File: src/rtl/uart_pkg.sv
// uart_pkg: shared definitions for the UART transmit arbiter.
//   - FSM state encoding for uart_tx_arbiter
//   - default end-of-line character and line-lock idle budget
//   - hold counter width and a saturating increment helper
package uart_pkg;

    localparam int         STATE_W    = 3;
    localparam logic [2:0] ST_IDLE    = 3'd0;
    localparam logic [2:0] ST_LOAD    = 3'd1;
    localparam logic [2:0] ST_WAIT_LO = 3'd2;
    localparam logic [2:0] ST_WAIT_HI = 3'd3;
    localparam logic [2:0] ST_HOLD    = 3'd4;

    localparam logic [6:0] EOL_CHAR_DEFAULT    = 7'h0A;
    localparam int         LOCK_CYCLES_DEFAULT = 8192;

    localparam int                    HOLD_CNT_W   = 16;
    localparam logic [HOLD_CNT_W-1:0] HOLD_CNT_MAX = '1;

    // Counter increment that sticks at all-ones instead of wrapping to zero.
    function automatic logic [HOLD_CNT_W-1:0] sat_inc(input logic [HOLD_CNT_W-1:0] v);
        return (v == HOLD_CNT_MAX) ? v : v + 1'b1;
    endfunction

endpackage

File: src/rtl/rr_pick.sv
// rr_pick: round-robin priority select.
//   req    : per-requester request vector
//   last   : index of the previously granted requester
//   winner : first requesting index after 'last', wrapping around
//   valid  : at least one request bit is set
module rr_pick #(
    parameter int N_REQ = 3
) (
    input  logic [N_REQ-1:0] req,
    input  logic [1:0]       last,
    output logic [1:0]       winner,
    output logic             valid
);

    logic [1:0] hi_idx;
    logic [1:0] lo_idx;
    logic       hi_hit;
    logic       lo_hit;

    // Split the requests into those above 'last' and those at or below it.
    // Scanning downward leaves the lowest index of each half; the upper half
    // wins, the lower half is the wrap-around (so 'last' itself comes last).
    always_comb begin
        // NOTE: every signal gets a default before the loop so no path leaves
        // it unassigned; otherwise synthesis infers a latch.
        hi_idx = '0;
        lo_idx = '0;
        hi_hit = 1'b0;
        lo_hit = 1'b0;
        for (int i = N_REQ - 1; i >= 0; i--) begin
            if (req[i]) begin
                if (i > int'(last)) begin
                    hi_hit = 1'b1;
                    hi_idx = 2'(i);
                end else begin
                    lo_hit = 1'b1;
                    lo_idx = 2'(i);
                end
            end
        end
    end

    assign valid  = hi_hit | lo_hit;
    assign winner = hi_hit ? hi_idx : lo_idx;

endmodule

File: src/rtl/uart_tx_arbiter.sv
// uart_tx_arbiter: shares one UART transmitter between N_REQ requesters,
// round-robin per character, with a line lock that keeps the transmitter
// on one requester until it sends EOL_CHAR or idles for LOCK_CYCLES cycles.
//   clk, rst_n : system clock, asynchronous active-low reset
//   req, data  : per-requester valid and 7-bit character (requester i on [7i+6:7i])
//   ack        : one-cycle pulse, character of requester 'owner' accepted
//   tx_load    : load strobe to the transmitter, tx_data the character
//   tx_ready   : transmitter idle
//   owner      : current or last granted requester
//   locked     : line lock held by 'owner'
module uart_tx_arbiter
    import uart_pkg::*;
#(
    parameter int         N_REQ       = 3,
    parameter logic [6:0] EOL_CHAR    = EOL_CHAR_DEFAULT,
    parameter int         LOCK_CYCLES = LOCK_CYCLES_DEFAULT
) (
    input  logic               clk,
    input  logic               rst_n,
    input  logic [N_REQ-1:0]   req,
    input  logic [7*N_REQ-1:0] data,
    output logic [N_REQ-1:0]   ack,
    output logic               tx_load,
    output logic [6:0]         tx_data,
    input  logic               tx_ready,
    output logic [1:0]         owner,
    output logic               locked
);

    // Reset owner to the last index so requester 0 is first in line.
    localparam logic [1:0] OWNER_RST = 2'(N_REQ - 1);
    // One bit wider than the counter so LOCK_CYCLES up to 65536 compares cleanly.
    localparam logic [HOLD_CNT_W:0] HOLD_LIMIT = (HOLD_CNT_W + 1)'(LOCK_CYCLES - 1);

    logic [STATE_W-1:0]    state;
    logic [HOLD_CNT_W-1:0] hold_cnt;
    logic [HOLD_CNT_W-1:0] hold_next;
    logic                  lock_spent;
    logic                  lock_last;

    logic [1:0] pick_idx;
    logic       pick_valid;
    logic [6:0] pick_data;
    logic [6:0] owner_data;
    logic       owner_req;

    rr_pick #(
        .N_REQ (N_REQ)
    ) u_rr_pick (
        .req    (req),
        .last   (owner),
        .winner (pick_idx),
        .valid  (pick_valid)
    );

    // Character and request of the round-robin winner and of the lock owner.
    always_comb begin
        pick_data  = '0;
        owner_data = '0;
        owner_req  = 1'b0;
        for (int i = 0; i < N_REQ; i++) begin
            if (2'(i) == pick_idx) begin
                pick_data = data[7*i +: 7];
            end
            if (2'(i) == owner) begin
                owner_data = data[7*i +: 7];
                owner_req  = req[i];
            end
        end
    end

    assign hold_next = sat_inc(hold_cnt);
    // lock_spent only fires on HOLD entry when LOCK_CYCLES is 1 (no idle budget
    // at all); in that case the lock is released even if the owner is requesting.
    assign lock_spent = ({1'b0, hold_cnt}  >= HOLD_LIMIT);
    assign lock_last  = ({1'b0, hold_next} >= HOLD_LIMIT);

    always_ff @(posedge clk or negedge rst_n) begin
        if (!rst_n) begin
            state    <= ST_IDLE;
            owner    <= OWNER_RST;
            locked   <= 1'b0;
            tx_data  <= '0;
            hold_cnt <= '0;
        end else begin
            // NOTE: state registers use non-blocking assignments so every
            // branch below sees the values from before this clock edge.
            case (state)
                ST_IDLE: begin
                    if (pick_valid) begin
                        owner   <= pick_idx;
                        tx_data <= pick_data;
                        state   <= ST_LOAD;
                    end
                end
                ST_LOAD: begin
                    // No timeout: a busy transmitter just stretches the load.
                    if (tx_ready) begin
                        state <= ST_WAIT_LO;
                    end
                end
                ST_WAIT_LO: begin
                    if (!tx_ready) begin
                        state <= ST_WAIT_HI;
                    end
                end
                ST_WAIT_HI: begin
                    if (tx_ready) begin
                        if (tx_data == EOL_CHAR) begin
                            locked <= 1'b0;
                            state  <= ST_IDLE;
                        end else begin
                            locked   <= 1'b1;
                            hold_cnt <= '0;
                            state    <= ST_HOLD;
                        end
                    end
                end
                ST_HOLD: begin
                    if (lock_spent) begin
                        locked <= 1'b0;
                        state  <= ST_IDLE;
                    end else if (owner_req) begin
                        tx_data <= owner_data;
                        state   <= ST_LOAD;
                    end else begin
                        hold_cnt <= hold_next;
                        if (lock_last) begin
                            locked <= 1'b0;
                            state  <= ST_IDLE;
                        end
                    end
                end
                default: begin
                    state <= ST_IDLE;
                end
            endcase
        end
    end

    // Both strobes decode straight from state, so the asynchronous reset
    // clears them in the same instant it forces IDLE.
    assign tx_load = (state == ST_LOAD);

    always_comb begin
        ack = '0;
        for (int i = 0; i < N_REQ; i++) begin
            if (tx_load && tx_ready && (2'(i) == owner)) begin
                ack[i] = 1'b1;
            end
        end
    end

endmodule

File: config.mk
export PLATFORM = ihp-sg13g2
export DESIGN_NAME = uart_tx_arbiter
export DESIGN_NICKNAME = d
export VERILOG_FILES = /design/src/rtl/uart_pkg.sv /design/src/rtl/rr_pick.sv /design/src/rtl/uart_tx_arbiter.sv
export SDC_FILE = /design/constraint.sdc
export NUM_CORES = 1
export LEC_CHECK = 0
export ABC_AREA = 1
export BUFFER_PORTS_ARGS = -buffer_cell sg13g2_buf_4
export CAP_MARGIN = 20
export CORE_ASPECT_RATIO = 1.4
export CORE_MARGIN = 18
export CORE_UTILIZATION = 50
export CTS_BUF_LIST = sg13g2_buf_16
export CTS_CLUSTER_DIAMETER = 100
export CTS_CLUSTER_SIZE = 8
export DETAILED_ROUTE_END_ITERATION = 8
export MAX_ROUTING_LAYER = Metal4
export PLACE_DENSITY = 0.74
export RECOVER_POWER = 25
export SLEW_MARGIN = 20
export SYNTH_ARGS = -nofsm -noshare
export SYNTH_HDL_FRONTEND = slang
export SYNTH_SLANG_ARGS = --single-unit
File: constraint.sdc
create_clock -name clk -period 2.04 [get_ports clk]
set_input_delay 0.408 -clock clk [delete_from_list [all_inputs] [get_ports clk]]
set_output_delay 0.408 -clock clk [all_outputs]
set_load 0.02 [all_outputs]
---- Yosys cells after proc, flatten, opt, wreduce, memory -nomap -nowiden ----
Index checks and enable logic that the tools add are counted.
Widths: inputs -> output; s select.
cells by class
  reduce and logical (&&, ||, !) cells .... 14
  equal/unequal tests ..................... 21
  mux-type cells .......................... 56
  order comparisons ....................... 4
  bitwise logic cells ..................... 1
  add/subtract/negate cells ............... 1
operators by type and width
  cell                   number
  $mux 16                5
  $mux 7                 9
  $ge 16x13->1 const B   2
  $pmux 16 s2            1
  $mux 3                 8
  $mux 1                 20
  $mux 2                 10
  $add 16x1->16 const B  1
  $eq 16x16->1 const B   1
  $pmux 3 s5             1
  $ne 2x2->1 const B     7
  $pmux 7 s2             1
  $reduce_and 5->1       2
  $reduce_and 4->1       2
  $eq 7x4->1 const B     1
  $eq 3x2->1 const B     2
  $ne 3x3->1 const B     2
  $eq 1x2->1 const A     2
  $eq 2x2->1 const A     2
  $logic_and 1x1->1      4
  $logic_not 2->1        2
  $ne 4x4->1 const B     1
  $reduce_bool 2->1      2
  $eq 3x1->1 const B     1
  other kinds (8)        8
word-level totals
  flip-flop bits (word level) ............. 29
  output and inout bits ................... 14

---- Longest topological paths before layout ----
Gate-level depths: netlist (run 1).
  depth in word-level cells ............... 13
  mapped depth ............................ 16
  depth with buffers taken out ............ 16

---- Hierarchy ----
From an unflattened synthesis (run 1), not the netlist that was laid out.
second synthesis, totals
  cells, all modules ...................... 275
  area, all modules ....................... 3572.2 um2
modules (own cells, without submodules)
  module           area an instance (um2)  cells an instance  sequential area each (um2)  times used
  uart_tx_arbiter  3425.2                  259                1420.7                      1
  rr_pick          147.0                   16                 0.0                         1

---- Worst setup path before layout (run 1) ----
Ideal clock, no wire load.
  path kind ............................... register to register
  from .................................... reg hold_cnt[0]
  to ...................................... reg state[1]
  path buffers ............................ 1
  setup time .............................. 0.119 ns
  slack ................................... 0.218 ns
  arrival ................................. 1.703 ns
  cell stages (with the launch flop) ...... 17
  clock period less this slack ............ 1.822 ns
  cell sequence ........................... dfrbpq_1 nand2_2 nor3_2 nand4_1 nor3_2 nand4_1 nor3_2 nand3_1 buf_4 o21ai_1 nand2_2 nor2_2 nand2_2 nand3_1 nand2_1 nand2_1 nand2_1
between the ends
  longest elaborated chain between the ends .. 5
  elaborated cells on any way between the ends .. 9
  those cells by class .................... 1 x add/sub; 2 x order compare; 2 x eq/ne; 3 x mux; 1 x reduce/logical
RTL lines
  element                                        RTL line                text
  from (decl)                                    uart_tx_arbiter.sv:36   logic [HOLD_CNT_W-1:0] hold_cnt;
  from (signal assigned)                         uart_tx_arbiter.sv:127  hold_cnt <= hold_next;
  $add 16x1->16 or $eq 16x16->1 (tied branches)  uart_pkg.sv:22          return (v == HOLD_CNT_MAX) ? v : v + 1'b1;
  $mux 16                                        uart_pkg.sv:22
  $ge 16x13->1                                   uart_tx_arbiter.sv:76   assign lock_last = ({1'b0, hold_next} >= HOLD_LIMIT);
  $ne 4x4->1 (no source line)                    n/a
  $reduce_and 5->1 (no source line)              n/a
  to (signal assigned)                           uart_tx_arbiter.sv:80   state <= ST_IDLE;
  to (signal assigned)                           uart_tx_arbiter.sv:93   state <= ST_LOAD;
  to (signal assigned)                           uart_tx_arbiter.sv:99   state <= ST_WAIT_LO;
  to (decl)                                      uart_tx_arbiter.sv:35   logic [STATE_W-1:0] state;
Parallel ways exist; a longest one is shown, timed or not.
A chain may end at the register's enable or synchronous reset.

---- Worst setup path after layout (run 1) ----
Ends and elaborated chain as after synthesis.

==> flow_summary.ini, run 1 <==
[outcome]
status = finished clean

[clock_tree]
tritoncts = done
cts_max_path_buffers = 2
postCtsHoldBufs = 0
htree_levels = 3
cts-root-buf = buf_16
path_clk_slew_ns = 0.02
cts_buffers = 9
clk_latency_ns = 0.16
cts_sinks = 29

[drt]
vias = 1953
first_iter_violations = 100
wl_per_cell_um = 21.8
drc_errors = 0
vias_per_cell = 6.03
drt-total-wl_um = 7060
ant_nets = 0
dr.pass1.iters = 4

[timing]
slew_viol_final = 0
fin_crit_sh = 0.945
finalClockSkew_ns = 0.00690
finalSetupViolations = 0
hold_violations = 0
drv_fanout = 0
fmax_ghz = 0.519
timing.slew.headroom = 0.865
post-route-min-period_ns = 1.93
worst_pin_slew_ns = 0.337

[synthesis]
ys_types = 24
synth_area_per_cell_um2 = 13.4
yosysTopAreaCell = dfrbpq_1
ys_seq_area_frac = 0.418
synth_area_um2 = 3400
netlist_instances = 254
syn_nets = 281
ys_warn_count = 1
ys_seq_elements = 29
synth_area_leaders = dfrbpq_1 42%, nand2_1 8.5%, a22oi_1 7.3%
synth_top_area_frac = 0.418

[pwr]
design_power_total_mw = 2.66
ir_drop_mv = 4.92
p_leak_nw = 157
p_per_area_nw_per_um2 = 588

[critical_path]
critPathKind = reg2reg
cp.required_ns = 2.08
rrSetupSlack_ns = 0.11
cp_max_fo = 6
critPathArrivalTime_ns = 1.97
worstSetupEndpointType = flop
critPathLaunchType = flop

[finish]
antenna_cells = 0
finish.utilization = 0.693
area_growth_pct = 33.0
nets = 350
fillers = 330
drive_above_1_share = 0.188

[placement]
io_buffers = 40
finalWeightedCongestion = 0.667
place_hpwl_um = 5590

[floorplan]
ios = 41
fp-row-count = 25
tap_cells = 0
die_x_um = 106
die_area_um2 = 14100
die_height_um = 134
initial_core_util = 0.521
coreArea_um2 = 6530

[grt]
antenna_found_initial = 0
first_global_vias = 1867
grt_first_pass_wirelength_um = 11100
grt.overflow.total = 0
grt_usage = 0.0995
grt_max_degree = 9

[job]
cap_violations = 0

[worst_hold_path]
hp-class = reg2reg
## cell families (layout without fill, tap and decap cells)
family	count (synthesis)	after routing	share of synthesized area
muxes	2	2	0.0107
xor gates and xnor gates	8	8	0.0341
and+or+nand+nor	97	97	0.240
AOI/OAI and AO/OA	77	77	0.225
buffers and inverters	41	111	0.0720
DFF	29	29	0.418
## critical path: stages (launching register included)
cell,delay [ns]
dfrbpq_2,0.21
nand2_2,0.07
nor3_2,0.08
nand4_1,0.16
nor3_2,0.16
nand4_1,0.17
nor3_2,0.10
nand3_1,0.19
buf_2,0.15
o21ai_1,0.06
nand2_1,0.10
nor2_2,0.08
nand2_2,0.06
nand3_1,0.09
nand2_1,0.07
nand2_1,0.04
nand2_1,0.04
## flip-flops by register name, indices dropped and copies added, names as in the netlist
| signal | flops |
|---|---|
| hold_cnt | 16 |
| locked | 1 |
| owner | 2 |
| state | 3 |
| tx_data | 7 |
## power by group
part           internal (mW)  total, mW  switching (mW)
registers              0.983       1.05          0.0721
logic                  0.314      0.752           0.438
clock network          0.643      0.855           0.212
## stage by stage
step / setup TNS, ns / setup WS [ns] / cells / hold WS (ns) / cell area [um^2]
3_5_place_dp: 0 / 0.0432 / 304 / 0.283 / 4050
2_1_floorplan: 0 / 0.218 / 254 / 0.268 / 3400
3_3_place_gp: 0 / 0.179 / 304 / 0.280 / 4050
4_1_cts: 0 / 0.0744 / 318 / 0.294 / 4490
5_1_grt: -0.0330 / -0.0276 / 324 / 0.319 / 4520
6_report: 0 / 0.112 / 324 / 0.295 / 4520
## final cells by class
cell class                      count  area (um^2)  area share
Clock buffer                        9          408      0.0903
Clock inverter                      3         16.3     0.00361
Inverter                           35          192      0.0425
Multi-Input combinational cell    184         1740       0.384
Sequential cell                    29         1420       0.315
Timing Repair Buffer               64          746       0.165
## path summary, 6_finish.rpt
path / start / to / cells past startpoint
worst max-delay path: hold_cnt[0] / state[1] / 16
worst min-delay path: hold_cnt[8] / hold_cnt[8] / 2
worst max register to register: hold_cnt[0] / state[1] / 16
worst min register to register: hold_cnt[8] / hold_cnt[8] / 2
max in group asynchronous: rst_n / hold_cnt[11] / 3
min in group asynchronous: rst_n / tx_data[5] / 1
## cells in the final DEF (no fill, tap or decap), types with 3 or more instances in the layout
| cell type | Yosys | routed |
|---|---|---|
| nor3_1 | 3 | 3 |
| o21ai_1 | 27 | 27 |
| nor2_1 | 18 | 18 |
| nor3_2 | 3 | 3 |
| a21oi_1 | 20 | 20 |
| buf_2 | 2 | 3 |
| dfrbpq_1 | 29 | 27 |
| inv_1 | 35 | 37 |
| nand3_1 | 11 | 11 |
| a21o_1 | 6 | 6 |
| nand4_1 | 3 | 3 |
| nor4_1 | 3 | 3 |
| buf_16 | 0 | 9 |
| xnor2_1 | 6 | 6 |
| buf_1 | 3 | 23 |
| nor2b_1 | 8 | 8 |
| nand2b_1 | 3 | 3 |
| buf_4 | 1 | 38 |
| a22oi_1 | 23 | 23 |
| nand2_1 | 40 | 40 |
| nand2_2 | 3 | 3 |
## synth_stat cells
cell	number
nand2_1	40
inv_1	35
xor2_1	2
nand4_1	3
a21o_1	6
a21oi_1	20
nor4_1	3
mux2_1	2
nor2b_1	8
a22oi_1	23
o21ai_1	27
buf_4	1
nand3_1	11
nor2_2	2
nand2_2	3
nor3_2	3
dfrbpq_1	29
nor3_1	3
nor2_1	18
buf_1	3
xnor2_1	6
nand2b_1	3
a221oi_1	1
buf_2	2
## routing by layer
layer | up-vias | wire length, um | track usage
Metal1 | 1032 | - | -
Metal2 | 876 | 3870 | 0.191
Metal3 | 45 | 2910 | 0.103
Metal4 | 0 | 275 | 0.00306
Metal5 | - | 0 | -
## repair_timing
action                                  4_1_cts  5_1_grt
pin swaps                                     1        3
endpoints found under the hold margin         0        0
setup buffers                                 2        6
resized for setup                             0        5
endpoints found under the setup margin        1       14
Note: power is estimated with default switching activity, not from simulation.
==> inputs of run 2 (changes only) <==
==> constraint.sdc (replaced) <==
create_clock -name clk -period 2.1 [get_ports clk]
set_input_delay 0.42 -clock clk [delete_from_list [all_inputs] [get_ports clk]]
set_output_delay 0.42 -clock clk [all_outputs]
set_load 0.02 [all_outputs]
==> flow_summary.ini, run 2 (synthesized netlist as in run 1, its figures left out) <==
[timing]
fin_crit_sh = 0.979
finalClockSkew_ns = 0.00332
drv_fanout = 0
slew_viol_final = 0
worst_pin_slew_ns = 0.330
hold_violations = 0
finalSetupViolations = 0
fmax_ghz = 0.486
timing.slew.headroom = 0.868
rsz0062_at_grt = true
post-route-min-period_ns = 2.06

[floorplan]
die_area_um2 = 14100
ios = 41
coreArea_um2 = 6530
die_x_um = 106
tap_cells = 0
die_height_um = 134
fp-row-count = 25
initial_core_util = 0.521

[finish]
antenna_cells = 0
mostFrequentLayoutCell = nand2_1
top_register = hold_cnt
finalNonFillerCells = 325
final_cell_mix = 40 x nand2_1, 39 x buf_4, 37 x inv_1
largest_reg_flops = 16
nets = 351
drive_above_1_share = 0.191
area_growth_pct = 33.4
reg_top3 = hold_cnt x16, tx_data x7, state x3

[critical_path]
worstSetupEndpointType = flop
critPathArrivalTime_ns = 2.10
critPathLaunchType = flop
critPathKind = reg2reg
cp.required_ns = 2.14
cp_max_fo = 8

[drt]
vias_per_cell = 6.27
dr.pass1.iters = 4
first_iter_violations = 137
drc_errors = 0
ant_nets = 0
wl_per_cell_um = 22.3
drt-total-wl_um = 7250
vias = 2038

[clock_tree]
cts-root-buf = buf_16
cts_sinks = 29
clk_latency_ns = 0.16
path_clk_slew_ns = 0.02
tritoncts = done
cts_buffers = 9
cts_max_path_buffers = 2
htree_levels = 3

[grt]
grt.overflow.total = 0
grt_first_pass_wirelength_um = 11200
first_global_vias = 1880
antenna_found_initial = 0
grt_usage = 0.102
grt_max_degree = 9

[job]
cap_violations = 0

[pwr]
p_per_area_nw_per_um2 = 573
ir_drop_mv = 10.1
design_power_total_mw = 2.60
p_leak_nw = 154

[placement]
place_hpwl_um = 5640
finalWeightedCongestion = 0.668
io_buffers = 40
place_inst = 304

[worst_hold_path]
hp-class = reg2reg

[outcome]
status = finished clean
## run 2: worst max-delay path: stages (launching register included)
cell	delay (ns)
dfrbpq_2	0.20
nand2_2	0.07
nor3_2	0.16
nand4_1	0.15
buf_2	0.12
nor3_2	0.14
nand4_1	0.21
nor3_2	0.13
nand3_1	0.14
buf_2	0.15
o21ai_1	0.05
nand2_1	0.08
nor2_2	0.08
nand2_2	0.06
nand3_1	0.07
nand2_1	0.06
nand2_1	0.04
nand2_1	0.04
## run 2: final cells by class
cell class,count,area (um^2)
Multi-Input combinational cell,184,1740
Inverter,35,192
Fill cell,346,1990
Clock buffer,9,408
Timing Repair Buffer,65,758
Clock inverter,3,16.3
Sequential cell,29,1430
## run 2: timing repair
action / CTS / global route
setup endpoints to repair: 0 / 17
gates resized for setup: 0 / 5
hold buffers: 0 / 0
setup buffers: 0 / 9
## run 2: power by group
part | total (mW) | switching, mW | internal, mW
combinational | 0.747 | 0.432 | 0.314
clock | 0.831 | 0.206 | 0.625
sequential | 1.02 | 0.0694 | 0.955
## run 2: layer usage
| layer | wire length [um] | GRT usage | vias up |
|---|---|---|---|
| Metal1 | - | - | 1026 |
| Metal3 | 2990 | 0.108 | 88 |
| Metal4 | 542 | 0.00170 | 0 |
| Metal2 | 3720 | 0.194 | 924 |
| Metal5 | 0 | - | - |
## run 2: worst paths after layout
| path | from | end | slack, ns | depth (start not counted) |
|---|---|---|---|---|
| max in group asynchronous | rst_n | locked | 1.04 | 3 |
| max reg2reg | hold_cnt[0] | state[1] | 0.04 | 17 |
| max | hold_cnt[0] | state[1] | 0.04 | 17 |
| min reg2reg | locked | locked | 0.29 | 2 |
| min in group asynchronous | rst_n | tx_data[6] | 0.58 | 1 |
| min | locked | locked | 0.29 | 2 |
## run 2: metrics by stage
step	setup TNS (ns)	area [um^2]	util	worst slack (ns)	hold slack (ns)
after global placement	0	4040	0.619	0.172	0.286
after detailed placement	0	4040	0.619	0.116	0.285
final	0	4540	0.695	0.0435	0.288
after CTS	0	4470	0.684	0.0651	0.291
after floorplan	0	3400	-	0.278	0.268
after global routing	-0.349	4540	0.695	-0.101	0.310
==> inputs of run 3 (changes only) <==
--- a/config.mk
+++ b/config.mk
@@ -17,7 +17,6 @@
 export DETAILED_ROUTE_END_ITERATION = 8
 export MAX_ROUTING_LAYER = Metal4
 export PLACE_DENSITY = 0.74
-export RECOVER_POWER = 25
 export SLEW_MARGIN = 20
 export SYNTH_ARGS = -nofsm -noshare
 export SYNTH_HDL_FRONTEND = slang
==> flow_summary.ini, run 3 (synthesized netlist as in run 1, its figures left out) <==
[finish]
area_growth_pct = 33.6
top_register = hold_cnt
finalNonFillerCells = 325
antenna_cells = 0
finish.utilization = 0.696
reg_top3 = hold_cnt x16, tx_data x7, state x3
largest_reg_flops = 16
final_cell_mix = 40 x nand2_1, 40 x buf_4, 37 x inv_1
drive_above_1_share = 0.194
stdcell_area_um2 = 4550
nets = 351

[job]
cap_violations = 0

[drt]
ant_nets = 0
first_iter_violations = 137
vias_per_cell = 6.27
vias = 2038
wl_metal2_um = 3720
drt-total-wl_um = 7260
dr.pass1.iters = 4
wl_metal4_um = 542
metal3_length_um = 2990
wl_per_cell_um = 22.3
drc_errors = 0

[clock_tree]
cts_max_path_buffers = 2
cts-root-buf = buf_16
cts_buffers = 9
cts_sinks = 29
tritoncts = done
clk_latency_ns = 0.16
htree_levels = 3
path_clk_slew_ns = 0.02

[timing]
finalSetupTns_ns = 0
drv_fanout = 0
slew_viol_final = 0
finalClockSkew_ns = 0.00332
whs_ns = 0.288
timing.slew.headroom = 0.868
fin_ws_ns = 0.0435
post-route-min-period_ns = 2.06
fin_crit_sh = 0.979
hold_violations = 0
finalSetupViolations = 0
worst_pin_slew_ns = 0.330
fmax_ghz = 0.486
rsz0062_at_grt = true

[floorplan]
fp-row-count = 25
die_height_um = 134
initial_core_util = 0.521
ios = 41
die_area_um2 = 14100
tap_cells = 0
die_x_um = 106
coreArea_um2 = 6530

[critical_path]
worstSetupEndpointType = flop
critPathLaunchType = flop
r2r_start = hold_cnt[0]
cp.required_ns = 2.14
critPathArrivalTime_ns = 2.10
critPathKind = reg2reg
cp-startpoint = hold_cnt[0]
cp_max_fo = 8

[pwr]
seqPwrFrac = 0.394
clkPwrFrac = 0.319
ir_drop_mv = 10.1
p_per_area_nw_per_um2 = 573
p_leak_nw = 154
design_power_total_mw = 2.60
p_sw_mw = 0.708
swShare = 0.272
power_frac_comb = 0.287
p_int_mw = 1.89

[grt]
grt_util_metal4 = 0.00170
antenna_found_initial = 0
grt_first_pass_wirelength_um = 11200
grt_max_degree = 9
use_metal3 = 0.108
busiest_layer = Metal2
grt_usage = 0.102
grt.overflow.total = 0
use_metal2 = 0.194
first_global_vias = 1880

[placement]
dp_slack_ns = 0.116
finalWeightedCongestion = 0.668
place_hpwl_um = 5640
post_dp_cell_area_um2 = 4040
place_inst = 304
io_buffers = 40

[outcome]
status = finished clean

[worst_hold_path]
hp-start = locked
hp-class = reg2reg
-- run 3: cell types whose count changed in the layout (fill, tap and decap cells not counted) --
| cell | previous run | this run |
|---|---|---|
| buf_1 | 24 | 23 |
| buf_4 | 39 | 40 |
-- run 3: final timing paths --
kind | to | slack, ns | cells past startpoint
setup reg to reg | state[1] | 0.04 | 17
hold reg to reg | locked | 0.29 | 2
max in group asynchronous | locked | 1.15 | 3
hold / removal | locked | 0.29 | 2
setup / recovery | state[1] | 0.04 | 17
min in group asynchronous | tx_data[6] | 0.47 | 1
-- run 3: power by group through the flow --
stage	registers [mW]	logic [mW]	clock network [mW]
6_report	1.02	0.747	0.831
5_1_grt	1.04	0.823	0.865
4_1_cts	1.03	0.739	0.838
3_5_place_dp	1.03	0.738	0
3_3_place_gp	1.03	0.728	0
2_1_floorplan	1.05	0.417	0
-- run 3: repair_timing --
item,CTS,global route
resized for setup,0,5
endpoints found under the setup margin,0,17
hold buffers,0,0
setup buffers,0,9
endpoints found under the hold margin,0,0
-- run 3: layer usage --
layer | up-vias | share of wire
Metal1 | 1026 | -
Metal2 | 924 | 0.51
Metal3 | 88 | 0.41
Metal4 | 0 | 0.075
Metal5 | - | 0
-- run 3: critical path, stage by stage (launching register included) --
cell and delay [ns]:
dfrbpq_2 0.20, nand2_2 0.07, nor3_2 0.16, nand4_1 0.15
buf_2 0.12, nor3_2 0.14, nand4_1 0.21, nor3_2 0.13
nand3_1 0.14, buf_2 0.15, o21ai_1 0.05, nand2_1 0.08
nor2_2 0.08, nand2_2 0.06, nand3_1 0.07, nand2_1 0.06
nand2_1 0.04, nand2_1 0.04
-- run 3: layout make-up --
cell class,instances,area (um^2)
fillers,345,1990
multi-input cells,184,1740
flip-flops and latches,29,1430
repair buffers,65,766
clock buffers,9,408
inverters,35,192
clock inverters,3,16.3
